===== src/rtl/sram_arbiter_pkg.sv =====
// sram_arbiter_pkg: shared types and helpers for the cartridge SRAM arbiter.
package sram_arbiter_pkg;

    typedef enum logic [2:0] {IDLE, CART_RD, CART_WR, UC_RD, UC_WR} state_e;

    localparam logic SEL_UC   = 1'b0;
    localparam logic SEL_CART = 1'b1;

    function automatic int phase_w(input int access_cycles);
        return $clog2(access_cycles);
    endfunction

endpackage


===== src/rtl/sram_strobe_gen.sv =====
// sram_strobe_gen: decodes {state, phase} into the SRAM control strobes.
module sram_strobe_gen
    import sram_arbiter_pkg::*;
#(
    parameter int ACCESS_CYCLES = 4,
    parameter int PHASE_W       = phase_w(ACCESS_CYCLES)
) (
    input  state_e               state_i,
    input  logic [PHASE_W-1:0]   phase_i,
    output logic                 oe_n_o,
    output logic                 we_n_o,
    output logic                 dout_en_o
);

    // First and last phase of a write are address/data setup and hold.
    localparam logic [PHASE_W-1:0] WE_LAST = PHASE_W'(ACCESS_CYCLES - 2);

    assign dout_en_o = (state_i == CART_WR) || (state_i == UC_WR);
    assign oe_n_o    = !((state_i == CART_RD) || (state_i == UC_RD));
    assign we_n_o    = !(dout_en_o && (phase_i != '0) && (phase_i <= WE_LAST));

endmodule


===== src/rtl/sram_arbiter.sv =====
// sram_arbiter: sequences fixed-length SRAM accesses for the cartridge bus (priority)
// and the microcontroller req/ack port, aligned to phi2 edges.
module sram_arbiter
    import sram_arbiter_pkg::*;
#(
    parameter int ACCESS_CYCLES = 4,
    parameter int ADDR_W        = 15,
    parameter int DATA_W        = 8
) (
    input  logic              clk,
    input  logic              reset_n,
    input  logic              fi2_rise,
    input  logic              fi2_fall,
    input  logic              cart_req,
    input  logic              cart_we,
    input  logic [ADDR_W-1:0] cart_addr,
    input  logic [DATA_W-1:0] cart_wdata,
    output logic [DATA_W-1:0] cart_rdata,
    output logic              cart_done,
    input  logic              uc_req,
    input  logic              uc_we,
    input  logic [ADDR_W-1:0] uc_addr,
    input  logic [DATA_W-1:0] uc_wdata,
    output logic [DATA_W-1:0] uc_rdata,
    output logic              uc_ack,
    output logic [ADDR_W-1:0] ram_addr,
    output logic [DATA_W-1:0] ram_dout,
    output logic              ram_dout_en,
    input  logic [DATA_W-1:0] ram_din,
    output logic              ram_oe_n,
    output logic              ram_we_n,
    output logic              busy
);

    localparam int                 PHASE_W = phase_w(ACCESS_CYCLES);
    localparam logic [PHASE_W-1:0] LAST    = PHASE_W'(ACCESS_CYCLES - 1);

    state_e              state_q, state_d;
    logic [PHASE_W-1:0]  phase_q, phase_d;
    logic [DATA_W-1:0]   cart_rdata_q, cart_rdata_d, uc_rdata_q, uc_rdata_d;
    logic                cart_done_q, cart_done_d, uc_ack_q, uc_ack_d;
    logic                cart_start, uc_start, last, sel;

    // A simultaneous rise and fall counts as a rise, so the uC never starts then.
    assign cart_start = fi2_rise & cart_req;
    assign uc_start   = fi2_fall & ~fi2_rise & uc_req & ~uc_ack_q;
    assign last       = phase_q == LAST;

    always_comb begin
        state_d      = state_q;
        phase_d      = phase_q + 1'b1;
        cart_done_d  = 1'b0;
        uc_ack_d     = uc_ack_q & uc_req;
        cart_rdata_d = cart_rdata_q;
        uc_rdata_d   = uc_rdata_q;
        case (state_q)
            IDLE: begin
                phase_d = '0;
                if (cart_start)
                    state_d = cart_we ? CART_WR : CART_RD;
                else if (uc_start)
                    state_d = uc_we ? UC_WR : UC_RD;
            end
            CART_RD, CART_WR: begin
                if (last) begin
                    state_d     = IDLE;
                    phase_d     = '0;
                    cart_done_d = 1'b1;
                    if (state_q == CART_RD) cart_rdata_d = ram_din;
                end
            end
            UC_RD, UC_WR: begin
                // Cart preempts: the uC access is dropped and retried on a later fall.
                if (cart_start) begin
                    state_d = cart_we ? CART_WR : CART_RD;
                    phase_d = '0;
                end else if (last) begin
                    state_d  = IDLE;
                    phase_d  = '0;
                    uc_ack_d = 1'b1;
                    if (state_q == UC_RD) uc_rdata_d = ram_din;
                end
            end
            default: begin
                state_d = IDLE;
                phase_d = '0;
            end
        endcase
    end

    always_ff @(posedge clk) begin
        if (!reset_n) begin
            state_q      <= IDLE;
            phase_q      <= '0;
            cart_done_q  <= 1'b0;
            uc_ack_q     <= 1'b0;
            cart_rdata_q <= '0;
            uc_rdata_q   <= '0;
        end else begin
            state_q      <= state_d;
            phase_q      <= phase_d;
            cart_done_q  <= cart_done_d;
            uc_ack_q     <= uc_ack_d;
            cart_rdata_q <= cart_rdata_d;
            uc_rdata_q   <= uc_rdata_d;
        end
    end

    assign sel        = ((state_q == CART_RD) || (state_q == CART_WR)) ? SEL_CART : SEL_UC;
    assign ram_addr   = (sel == SEL_CART) ? cart_addr : uc_addr;
    assign ram_dout   = (sel == SEL_CART) ? cart_wdata : uc_wdata;
    assign busy       = state_q != IDLE;
    assign cart_done  = cart_done_q;
    assign uc_ack     = uc_ack_q;
    assign cart_rdata = cart_rdata_q;
    assign uc_rdata   = uc_rdata_q;

    sram_strobe_gen #(
        .ACCESS_CYCLES (ACCESS_CYCLES),
        .PHASE_W       (PHASE_W)
    ) u_strobe (
        .state_i   (state_q),
        .phase_i   (phase_q),
        .oe_n_o    (ram_oe_n),
        .we_n_o    (ram_we_n),
        .dout_en_o (ram_dout_en)
    );

endmodule

===== config.mk =====
export PLATFORM = asap7
export DESIGN_NAME = sram_arbiter
export DESIGN_NICKNAME = d
export VERILOG_FILES = /design/src/rtl/sram_arbiter_pkg.sv /design/src/rtl/sram_strobe_gen.sv /design/src/rtl/sram_arbiter.sv
export SDC_FILE = /design/constraint.sdc
export NUM_CORES = 1
export LEC_CHECK = 0
export BUFFER_PORTS_ARGS = -buffer_cell BUFx2_ASAP7_75t_R
export CAP_MARGIN = 30
export CORE_MARGIN = 1
export CORE_UTILIZATION = 40
export CORNER = TC
export CTS_CLUSTER_DIAMETER = 25
export DETAILED_ROUTE_END_ITERATION = 12
export PLACE_DENSITY = 0.86
export SLEW_MARGIN = 10
export SYNTH_ARGS = -nofsm -noshare
export SYNTH_HDL_FRONTEND = slang
export SYNTH_SLANG_ARGS = --single-unit

===== constraint.sdc =====
# times in ps, capacitances in fF
create_clock -name clk -period 280 [get_ports clk]
set_input_delay 42 -clock clk [delete_from_list [all_inputs] [get_ports clk]]
set_output_delay 42 -clock clk [all_outputs]
set_load 10 [all_outputs]

==> results of run 1 <==
==> logic make-up (layout without fill, tap and decap cells) <==
group           Yosys count  count (layout)  share of synthesized area
compound gates           54              54                     0.2630
buf+inv                  37             145                     0.1195
simple gates             64              64                     0.2788
xor+xnor                  3               3                    0.02266
flops                    23              23                     0.3159
==> worst max-delay path by stage <==
stage                          start            to  slack [ps]
final                     state_q[1]   ram_dout[4]         -21
after global routing      state_q[0]   ram_addr[7]         -30
after CTS                 state_q[0]  ram_addr[13]         -20
after detailed placement  state_q[0]   ram_addr[0]           5
after global placement    state_q[0]   ram_dout[7]           9
after floorplan           state_q[2]      ram_we_n           5
==> cells in the mapped netlist <==
cell type  number  share of area
OR2x6           1         0.0082
AND4x2          2          0.011
NAND3x1         1         0.0076
AND3x1         27           0.11
XOR2x2          3          0.023
INVx1          22          0.045
OR5x1           1         0.0055
DFFHQNx1       23           0.32
OR2x2           1         0.0041
AO21x1         27           0.11
OA211x2        20           0.11
OA22x2          1         0.0069
BUFx2          10          0.034
NAND2x1        21          0.087
OA31x2          1          0.010
AND2x2          5          0.021
NOR2x1          2         0.0082
BUFx6f          4          0.027
AOI21x1         1         0.0055
BUFx12f         1          0.012
AND4x1          1         0.0048
AND5x1          1         0.0055
OR4x2           1         0.0055
OA21x2          4          0.019
==> placed cells by master, fill, tap and decap left out, drive strengths merged <==
cell type  count
AND4           3
NAND3          1
NOR2           2
OA21           4
OA22           1
DFFHQN        23
AND2           5
AND3          27
OR2            2
INV           22
AND5           1
OR5            1
OA31           1
XOR2           3
NAND2         21
OR4            1
OA211         20
BUF          123
AO21          27
AOI21          1
==> timing repair <==
item                                    4_1_cts  5_1_grt
endpoints found under the setup margin       25       25
resized for setup                            77        9
setup buffers                                 1        4
cloned                                        1        1
hold buffers                                  0        0
pin swaps                                    13        7
==> layout make-up <==
| class | instances | area (µm²) |
|---|---|---|
| fillers | 283 | 18.18 |
| multi-input cells | 121 | 12.16 |
| repair buffers | 119 | 10.98 |
| flip-flops and latches | 23 | 6.707 |
| well taps | 52 | 1.516 |
| inverters | 22 | 0.9623 |
| clock buffers | 4 | 0.2916 |
==> metal layers <==
layer / global-route usage / part of all wire
M2: 0.1433 / 0.31
M3: 0.1538 / 0.46
M4: 0.02455 / 0.077
M5: 0.07298 / 0.15
M6: 0 / 0
M7: 0 / 0
==> flip-flops by register name, indices dropped and copies added (netlist names) <==
signal and count:
state_q 3, uc_rdata 8, cart_done 1, phase_q 2, uc_ack 1, cart_rdata 8
==> metrics by stage <==
step	setup TNS (ps)	cells	utilization
2_1_floorplan	0	181	-
3_3_place_gp	0	330	0.5792
4_1_cts	-402.5	336	0.6266
5_1_grt	-657.8	341	0.6421
6_report	-444.8	341	0.6421
3_5_place_dp	0	330	0.5792
==> power groups by stage <==
stage	clock network (mW)	registers, mW	logic [mW]
floorplan	0	0.110	0.232
global placement	0	0.110	0.287
detailed placement	0	0.110	0.288
CTS	0.0435	0.106	0.345
global route	0.0466	0.106	0.367
finish	0.0426	0.106	0.360
==> reports/results.txt, run 1 <==
Hold path start - ram_din[3]
GRT Util Overall - 0.07990
Wire length on M4 - 45 µm
Slew of the pin with the lowest slew margin - 81.34 ps
Most used cell, CP - BUFx6f
DR DRC count - 0
Max_cap viols - 0
Largest net degree at the start of global routing - 24
Clk slew on worst S/H paths - 37 ps
Sequential share of power - 0.208
Crit-path max cell delay - 62 ps
Die height - 9.284 µm
Placed Area - 29.42 µm²
Die area - 86.19 µm²
VDD IR max - 0.003597 V
Power per cell area - 15,570 nW/µm²
Cell Int Power - 0.2681 mW
CTS root buffer - BUFx2
Drt pass-1 iters - 2
Final setup violating endpoints - 25
Drt wl/cell - 1.704 µm
Cells along the critical path - XOR2x2 > BUFx6f > AND3x1 > AO21x1 > BUFx6f
Share of layout cells above drive strength 1 - 0.5675
Slowest-stage cell, CP - DFFHQNx1
Fraction of the yosys area taken by sequential cells - 0.3159
Synthesis-to-finish area growth - 53.64%
Top delay family on crit path - flip-flops
Total Wirelength - 581 µm
Final nets - 352
Syn Nets - 243
Outcome - finished with violations
Min-delay worst type - in2reg
Pre-CTS setup slack - 4.889 ps
Stages on worst setup path - 5
Flops & latches, synth - 23
RR Endpoint - cart_rdata[3]
Synth Area per Inst - 0.1173 µm²
CTS H-tree lvls - 1
Gpl congestion - 0.5761
Antenna Violating Nets Remaining - 0
Type of origin of the critical path - flop
Port-buffer cells - 106
Clock latency at the later pin of the worst-skew pair - 48 ps
Failing checks - negative setup slack
CTS buffer count - 3
Gate power share - 0.708
Sinks on the clock net - 23
Leakage power - 33.81 nW
Global-route wire length before repair - 885 µm
Buf/Inv on CP - 2
Hold WS - 21.10 ps
Skew final - 4.066 ps
# rows - 26
Pwr Total - 0.5077 mW
WL M3 - 267 µm
Synth warn - 1
Reg2Reg Setup Slack - 29 ps
Hold Violations, Final - 0
Sw Ratio - 0.4719
Switch Pwr - 0.2396 mW
Hold Path Stages - 2
Final worst slack - -21.40 ps
Synthesized area - 21.23 µm²
Setup crit end kind - primary output
Peak Freq - 3318 MHz
Worst Path Required - 238 ps
Post-layout min period - 301.4 ps
Hold worst-path end - cart_rdata[3]
Core Footprint - 50.80 µm²
Die Wd - 9.284 µm
Grt total ovfl - 0
Clock buffer depth - 2
Antenna cell count - 0
Design area - 32.62 µm²
Vias per cell - 6.114
Yosys cell types - 24
Max Slew Vio Count - 0
Vias - 2,085
Worst EP arrival - 259 ps
CTS tree - built
Number of I/O pins - 107
Worst R2R Start - state_q[1]
Mapped Cells - 181
Period utilization - 1.076
Starting density of the core - 0.4179
Clk pwr share - 0.084
Crit path max fanout - 12
Initial drt markers - 76
Vias in the first global route - 2,000
RSZ-0062 raised after global routing - true
Reg2reg path depth - 5
HPWL after DPL - 439.4 µm
Crit Path Class - reg2out
Slew headroom - 0.7458
Wire length on M2 - 178 µm
Power figures use the tool's default switching activity.
==> run 2, diff against run 1 <==
--- a/config.mk
+++ b/config.mk
@@ -13,6 +13,7 @@
 export CTS_CLUSTER_DIAMETER = 25
 export DETAILED_ROUTE_END_ITERATION = 12
 export PLACE_DENSITY = 0.86
+export SKIP_LAST_GASP = 1
 export SLEW_MARGIN = 10
 export SYNTH_ARGS = -nofsm -noshare
 export SYNTH_HDL_FRONTEND = slang
==> constraint.sdc (replaced) <==
# times in ps, capacitances in fF
create_clock -name clk -period 300 [get_ports clk]
set_input_delay 45 -clock clk [delete_from_list [all_inputs] [get_ports clk]]
set_output_delay 45 -clock clk [all_outputs]
set_load 10 [all_outputs]
==> reports/results.txt, run 2 (synthesized netlist as in run 1, its figures left out) <==
Outcome - finished with violations
Failing checks - negative setup slack
# rows - 26
Worst EP arrival - 261 ps
VDD IR max - 0.003643 V
Drt wl/cell - 1.810 µm
Setup crit end kind - primary output
Critical Path End - ram_addr[7]
Slew of the pin with the lowest slew margin - 69.87 ps
CTS tree - built
CTS H-tree lvls - 1
Highest Signal Layer - M5
Gpl congestion - 0.5624
Largest net degree at the start of global routing - 27
Cells along the critical path - XOR2x2 > BUFx6f > AND3x1 > AO21x1 > BUFx6f
Buf/Inv on CP - 2
Vias per cell - 6.275
Synthesis-to-finish area growth - 53.23%
Clk slew on worst S/H paths - 42 ps
RR Endpoint - cart_rdata[0]
Vias - 2,146
Reg2reg path depth - 6
Antenna Violating Nets Remaining - 0
Crit Path Class - reg2out
Min-delay worst type - in2reg
CP Launch Point - state_q[0]
GRT Util Overall - 0.08541
Stages on worst setup path - 5
Max_cap viols - 0
Period utilization - 1.020
Reg2Reg Setup Slack - 4 ps
Final setup violating endpoints - 24
Power per cell area - 14,700 nW/µm²
Antenna cell count - 0
DR DRC count - 0
Drt pass-1 iters - 2
Crit-path max cell delay - 64 ps
Type of origin of the critical path - flop
Die Wd - 9.284 µm
Global-route wire length before repair - 946 µm
Slew headroom - 0.7817
Slowest-stage cell, CP - DFFHQNx1
Placed insts - 330
Most used cell, CP - BUFx6f
RSZ-0062 raised after global routing - true
Cts hold-fix bufs - 0
Port-buffer cells - 106
HPWL after DPL - 441.1 µm
Hold Violations, Final - 0
Max Slew Vio Count - 0
Worst R2R Start - state_q[2]
Sinks on the clock net - 23
Placed Area - 29.42 µm²
Crit path max fanout - 12
Total Wirelength - 619 µm
Most frequent cells in the layout - BUFx2 (87), AND3x1 (27), AO21x1 (27), BUFx6f (26), DFFHQNx1 (23)
CTS buffer count - 3
WL M3 - 276 µm
Worst Path Required - 255 ps
Final nets - 353
Wire length on M4 - 53 µm
Starting density of the core - 0.4179
Leakage power - 32.93 nW
Number of I/O pins - 107
CTS root buffer - BUFx2
Clock buffer depth - 2
Vias in the first global route - 2,075
Cell Count, Final, Fillers Out - 342
Final worst slack - -5.932 ps
Initial drt markers - 24
Top delay family on crit path - flip-flops
Grt total ovfl - 0
Core Footprint - 50.80 µm²
Post-layout min period - 305.9 ps
Peak Freq - 3269 MHz
Commonest non-fill, non-tap cell in the layout - BUFx2
Die height - 9.284 µm
Die area - 86.19 µm²
Clock latency at the later pin of the worst-skew pair - 50 ps
Share of layout cells above drive strength 1 - 0.5655
Design area - 32.53 µm²
Skew final - 6.225 ps
Wire length on M2 - 195 µm
-- run 2: stage by stage --
stage / util / setup TNS, ps / setup WS, ps / power, mW / hold WS, ps
finish: 0.6404 / -77.51 / -5.932 / 0.4781 / 22.14
global route: 0.6404 / -228.7 / -10.94 / 0.4889 / 20.70
CTS: 0.6358 / -9.404 / -2.323 / 0.4729 / 22.90
detailed placement: 0.5792 / 0 / 20.93 / 0.3717 / 81.24
global placement: 0.5792 / 0 / 26.26 / 0.3705 / 79.99
floorplan: - / 0 / 21.86 / 0.3189 / 64.40
-- run 2: cell type report --
class | count | area, µm²
sequential | 23 | 6.707
timing repair buffer | 117 | 10.57
multi-input combinational | 124 | 12.48
inverter | 22 | 0.9623
tap | 52 | 1.516
clock buffer | 4 | 0.2916
fill | 283 | 18.27
-- run 2: worst min path at each step --
| stage | slack (ps) | endpoint | depth (start not counted) | from |
|---|---|---|---|---|
| 3_3_place_gp | 80 | cart_done | 2 | phase_q[1] |
| 5_1_grt | 21 | cart_rdata[5] | 2 | ram_din[5] |
| 4_1_cts | 23 | cart_rdata[5] | 2 | ram_din[5] |
| 6_report | 22 | uc_rdata[6] | 2 | ram_din[6] |
| 2_1_floorplan | 64 | uc_rdata[0] | 1 | ram_din[0] |
| 3_5_place_dp | 81 | cart_done | 2 | phase_q[1] |
-- run 2: per-layer routing --
metal	global-route usage	vias to the layer above
M6	0	0
M5	0.07199	0
M4	0.02314	98
M3	0.1654	183
M7	0	-
M1	-	844
M2	0.1601	1021
-- run 2: power breakdown --
group / switching [mW] / internal (mW)
Clock: 0.0270 / 0.0137
Sequential: 0.00306 / 0.0953
Combinational: 0.199 / 0.140
Total: 0.230 / 0.249
-- run 2: worst register-to-register path: stages, from the launching register on --
cell	delay, ps
DFFHQNx1	71
BUFx3	37
BUFx3	29
INVx1	18
OR4x2	75
NAND2x1	23
OA211x2	29
-- run 2: timing repair --
item,in CTS,in global routing
setup buffers,3,0
gates cloned,3,2
setup endpoints to repair,25,25
hold endpoints to repair,0,0
gates resized for setup,79,2
pin swaps,3,2
==> run 3, diff against run 2 <==
==> constraint.sdc (replaced) <==
# times in ps, capacitances in fF
create_clock -name clk -period 315 [get_ports clk]
set_input_delay 47.25 -clock clk [delete_from_list [all_inputs] [get_ports clk]]
set_output_delay 47.25 -clock clk [all_outputs]
set_load 1 [all_outputs]
==> reports/results.txt, run 3 (synthesized netlist as in run 1, its figures left out) <==
Outcome - completed
Filler cells - 315
VDD IR max - 0.002833 V
Placed insts - 330
Sinks on the clock net - 23
Design area - 29.82 µm²
Slew headroom - 0.7883
Slew of the pin with the lowest slew margin - 67.75 ps
Period utilization - 0.9489
Grt total ovfl - 0
Max Slew Vio Count - 0
Clock latency at the later pin of the worst-skew pair - 48 ps
CTS tree - built
Most frequent cells in the layout - BUFx2 (110), AND3x1 (27), AO21x1 (27), INVx1 (22), DFFHQNx1 (22)
Post-layout min period - 298.9 ps
Sequential Area - 6.721 µm²
CP Launch Point - state_q[2]
Commonest non-fill, non-tap cell in the layout - BUFx2
Port-buffer cells - 106
Global-route wire length before repair - 863 µm
Reg2Reg Setup Slack - 67 ps
Vias - 2,018
Crit path max fanout - 25
Hold path start - ram_din[3]
Final setup violating endpoints - 0
Placed Area - 29.42 µm²
Antenna cell count - 0
Die area - 86.19 µm²
Reg2reg path depth - 5
Max_cap viols - 0
# rows - 26
Synthesis-to-finish area growth - 40.46%
DR DRC count - 0
Final nets - 346
Crit Path Class - reg2out
Type of origin of the critical path - flop
Hold Violations, Final - 0
Worst Path Required - 268 ps
Number of I/O pins - 107
Clock buffer depth - 2
Clk slew on worst S/H paths - 39 ps
CTS buffer count - 3
Drt pass-1 iters - 3
Pwr Total - 0.2839 mW
Setup crit end kind - primary output
Final worst slack - 16.09 ps
Skew final - 3.334 ps
RR Endpoint - uc_rdata[3]
GRT Util Overall - 0.07627
Multi-input logic area - 11.98 µm²
Die Wd - 9.284 µm
Worst EP arrival - 252 ps
Cts hold-fix bufs - 0
Starting density of the core - 0.4179
Peak Freq - 3345 MHz
Drt wl/cell - 1.567 µm
CTS H-tree lvls - 1
HPWL after DPL - 435.4 µm
Critical Path End - ram_addr[13]
Setup_tns - 0 ps
Cell Count, Final, Fillers Out - 335
CTS root buffer - BUFx2
Worst R2R Start - phase_q[0]
Core Footprint - 50.80 µm²
RSZ-0062 raised after global routing - false
Share of layout cells above drive strength 1 - 0.5548
Pre-CTS setup slack - 57.44 ps
Vias per cell - 6.024
Vias in the first global route - 1,942
Total Wirelength - 525 µm
Gpl congestion - 0.5541
Min-delay worst type - in2reg
Antenna Violating Nets Remaining - 0
Leakage power - 28.16 nW
Largest net degree at the start of global routing - 26
Die height - 9.284 µm
Initial drt markers - 33
Power per cell area - 9522 nW/µm²
## run 3: changes by cell type in the layout (fill, tap and decap cells not counted)
| cell | before | now |
|---|---|---|
| BUFx2 | 87 | 110 |
| BUFx4f | 1 | 0 |
| BUFx6f | 26 | 0 |
| DFFHQNx1 | 23 | 22 |
| DFFHQNx2 | 0 | 1 |
| NAND2x1 | 20 | 21 |
| NAND2x2 | 4 | 0 |
## run 3: stage by stage
| stage | util | hold WS, ps |
|---|---|---|
| 2_1_floorplan | - | 66.65 |
| 3_3_place_gp | 0.5792 | 79.60 |
| 3_5_place_dp | 0.5792 | 80.06 |
| 4_1_cts | 0.5867 | 25.78 |
| 5_1_grt | 0.5870 | 22.76 |
| 6_report | 0.5870 | 25.45 |
## run 3: power by group
group | internal, mW | switching (mW) | total (mW)
combinational | 0.0852 | 0.0658 | 0.151
sequential | 0.0909 | 0.00355 | 0.0945
clock | 0.0130 | 0.0254 | 0.0384
total | 0.189 | 0.0947 | 0.284
## run 3: layout make-up
cell class / instances / area share
clock buffer: 4 / 0.009780
timing repair buffer: 113 / 0.2797
multi-input combinational: 121 / 0.4020
sequential: 23 / 0.2254
inverter: 22 / 0.03227
tap: 52 / 0.05086
## run 3: critical path, cell delays in order (launching register included)
cell      delay [ps]
DFFHQNx2          81
BUFx3             49
AND3x1            34
AO21x1            16
BUFx2             19
## run 3: what timing repair did
item                                   CTS  global route
setup buffers                            1             0
pin swaps                                1             0
setup endpoints to repair               23            23
endpoints found under the hold margin    0             0
resized for setup                        0             1
## run 3: worst min path at each step
stage	to	slack, ps	depth (start not counted)
6_report	cart_rdata[3]	25	2
5_1_grt	cart_rdata[0]	23	2
4_1_cts	cart_rdata[5]	26	2
3_5_place_dp	cart_done	80	2
3_3_place_gp	cart_done	80	2
2_1_floorplan	uc_rdata[0]	67	1
## run 3: routing by layer
| layer | up-vias | track usage | wire length [µm] |
|---|---|---|---|
| M2 | 950 | 0.1477 | 175 |
| M5 | 0 | 0.06410 | 84 |
| M7 | - | 0 | 0 |
| M6 | 0 | 0 | 0 |
| M3 | 151 | 0.1415 | 225 |
| M1 | 827 | - | - |
| M4 | 90 | 0.02361 | 40 |
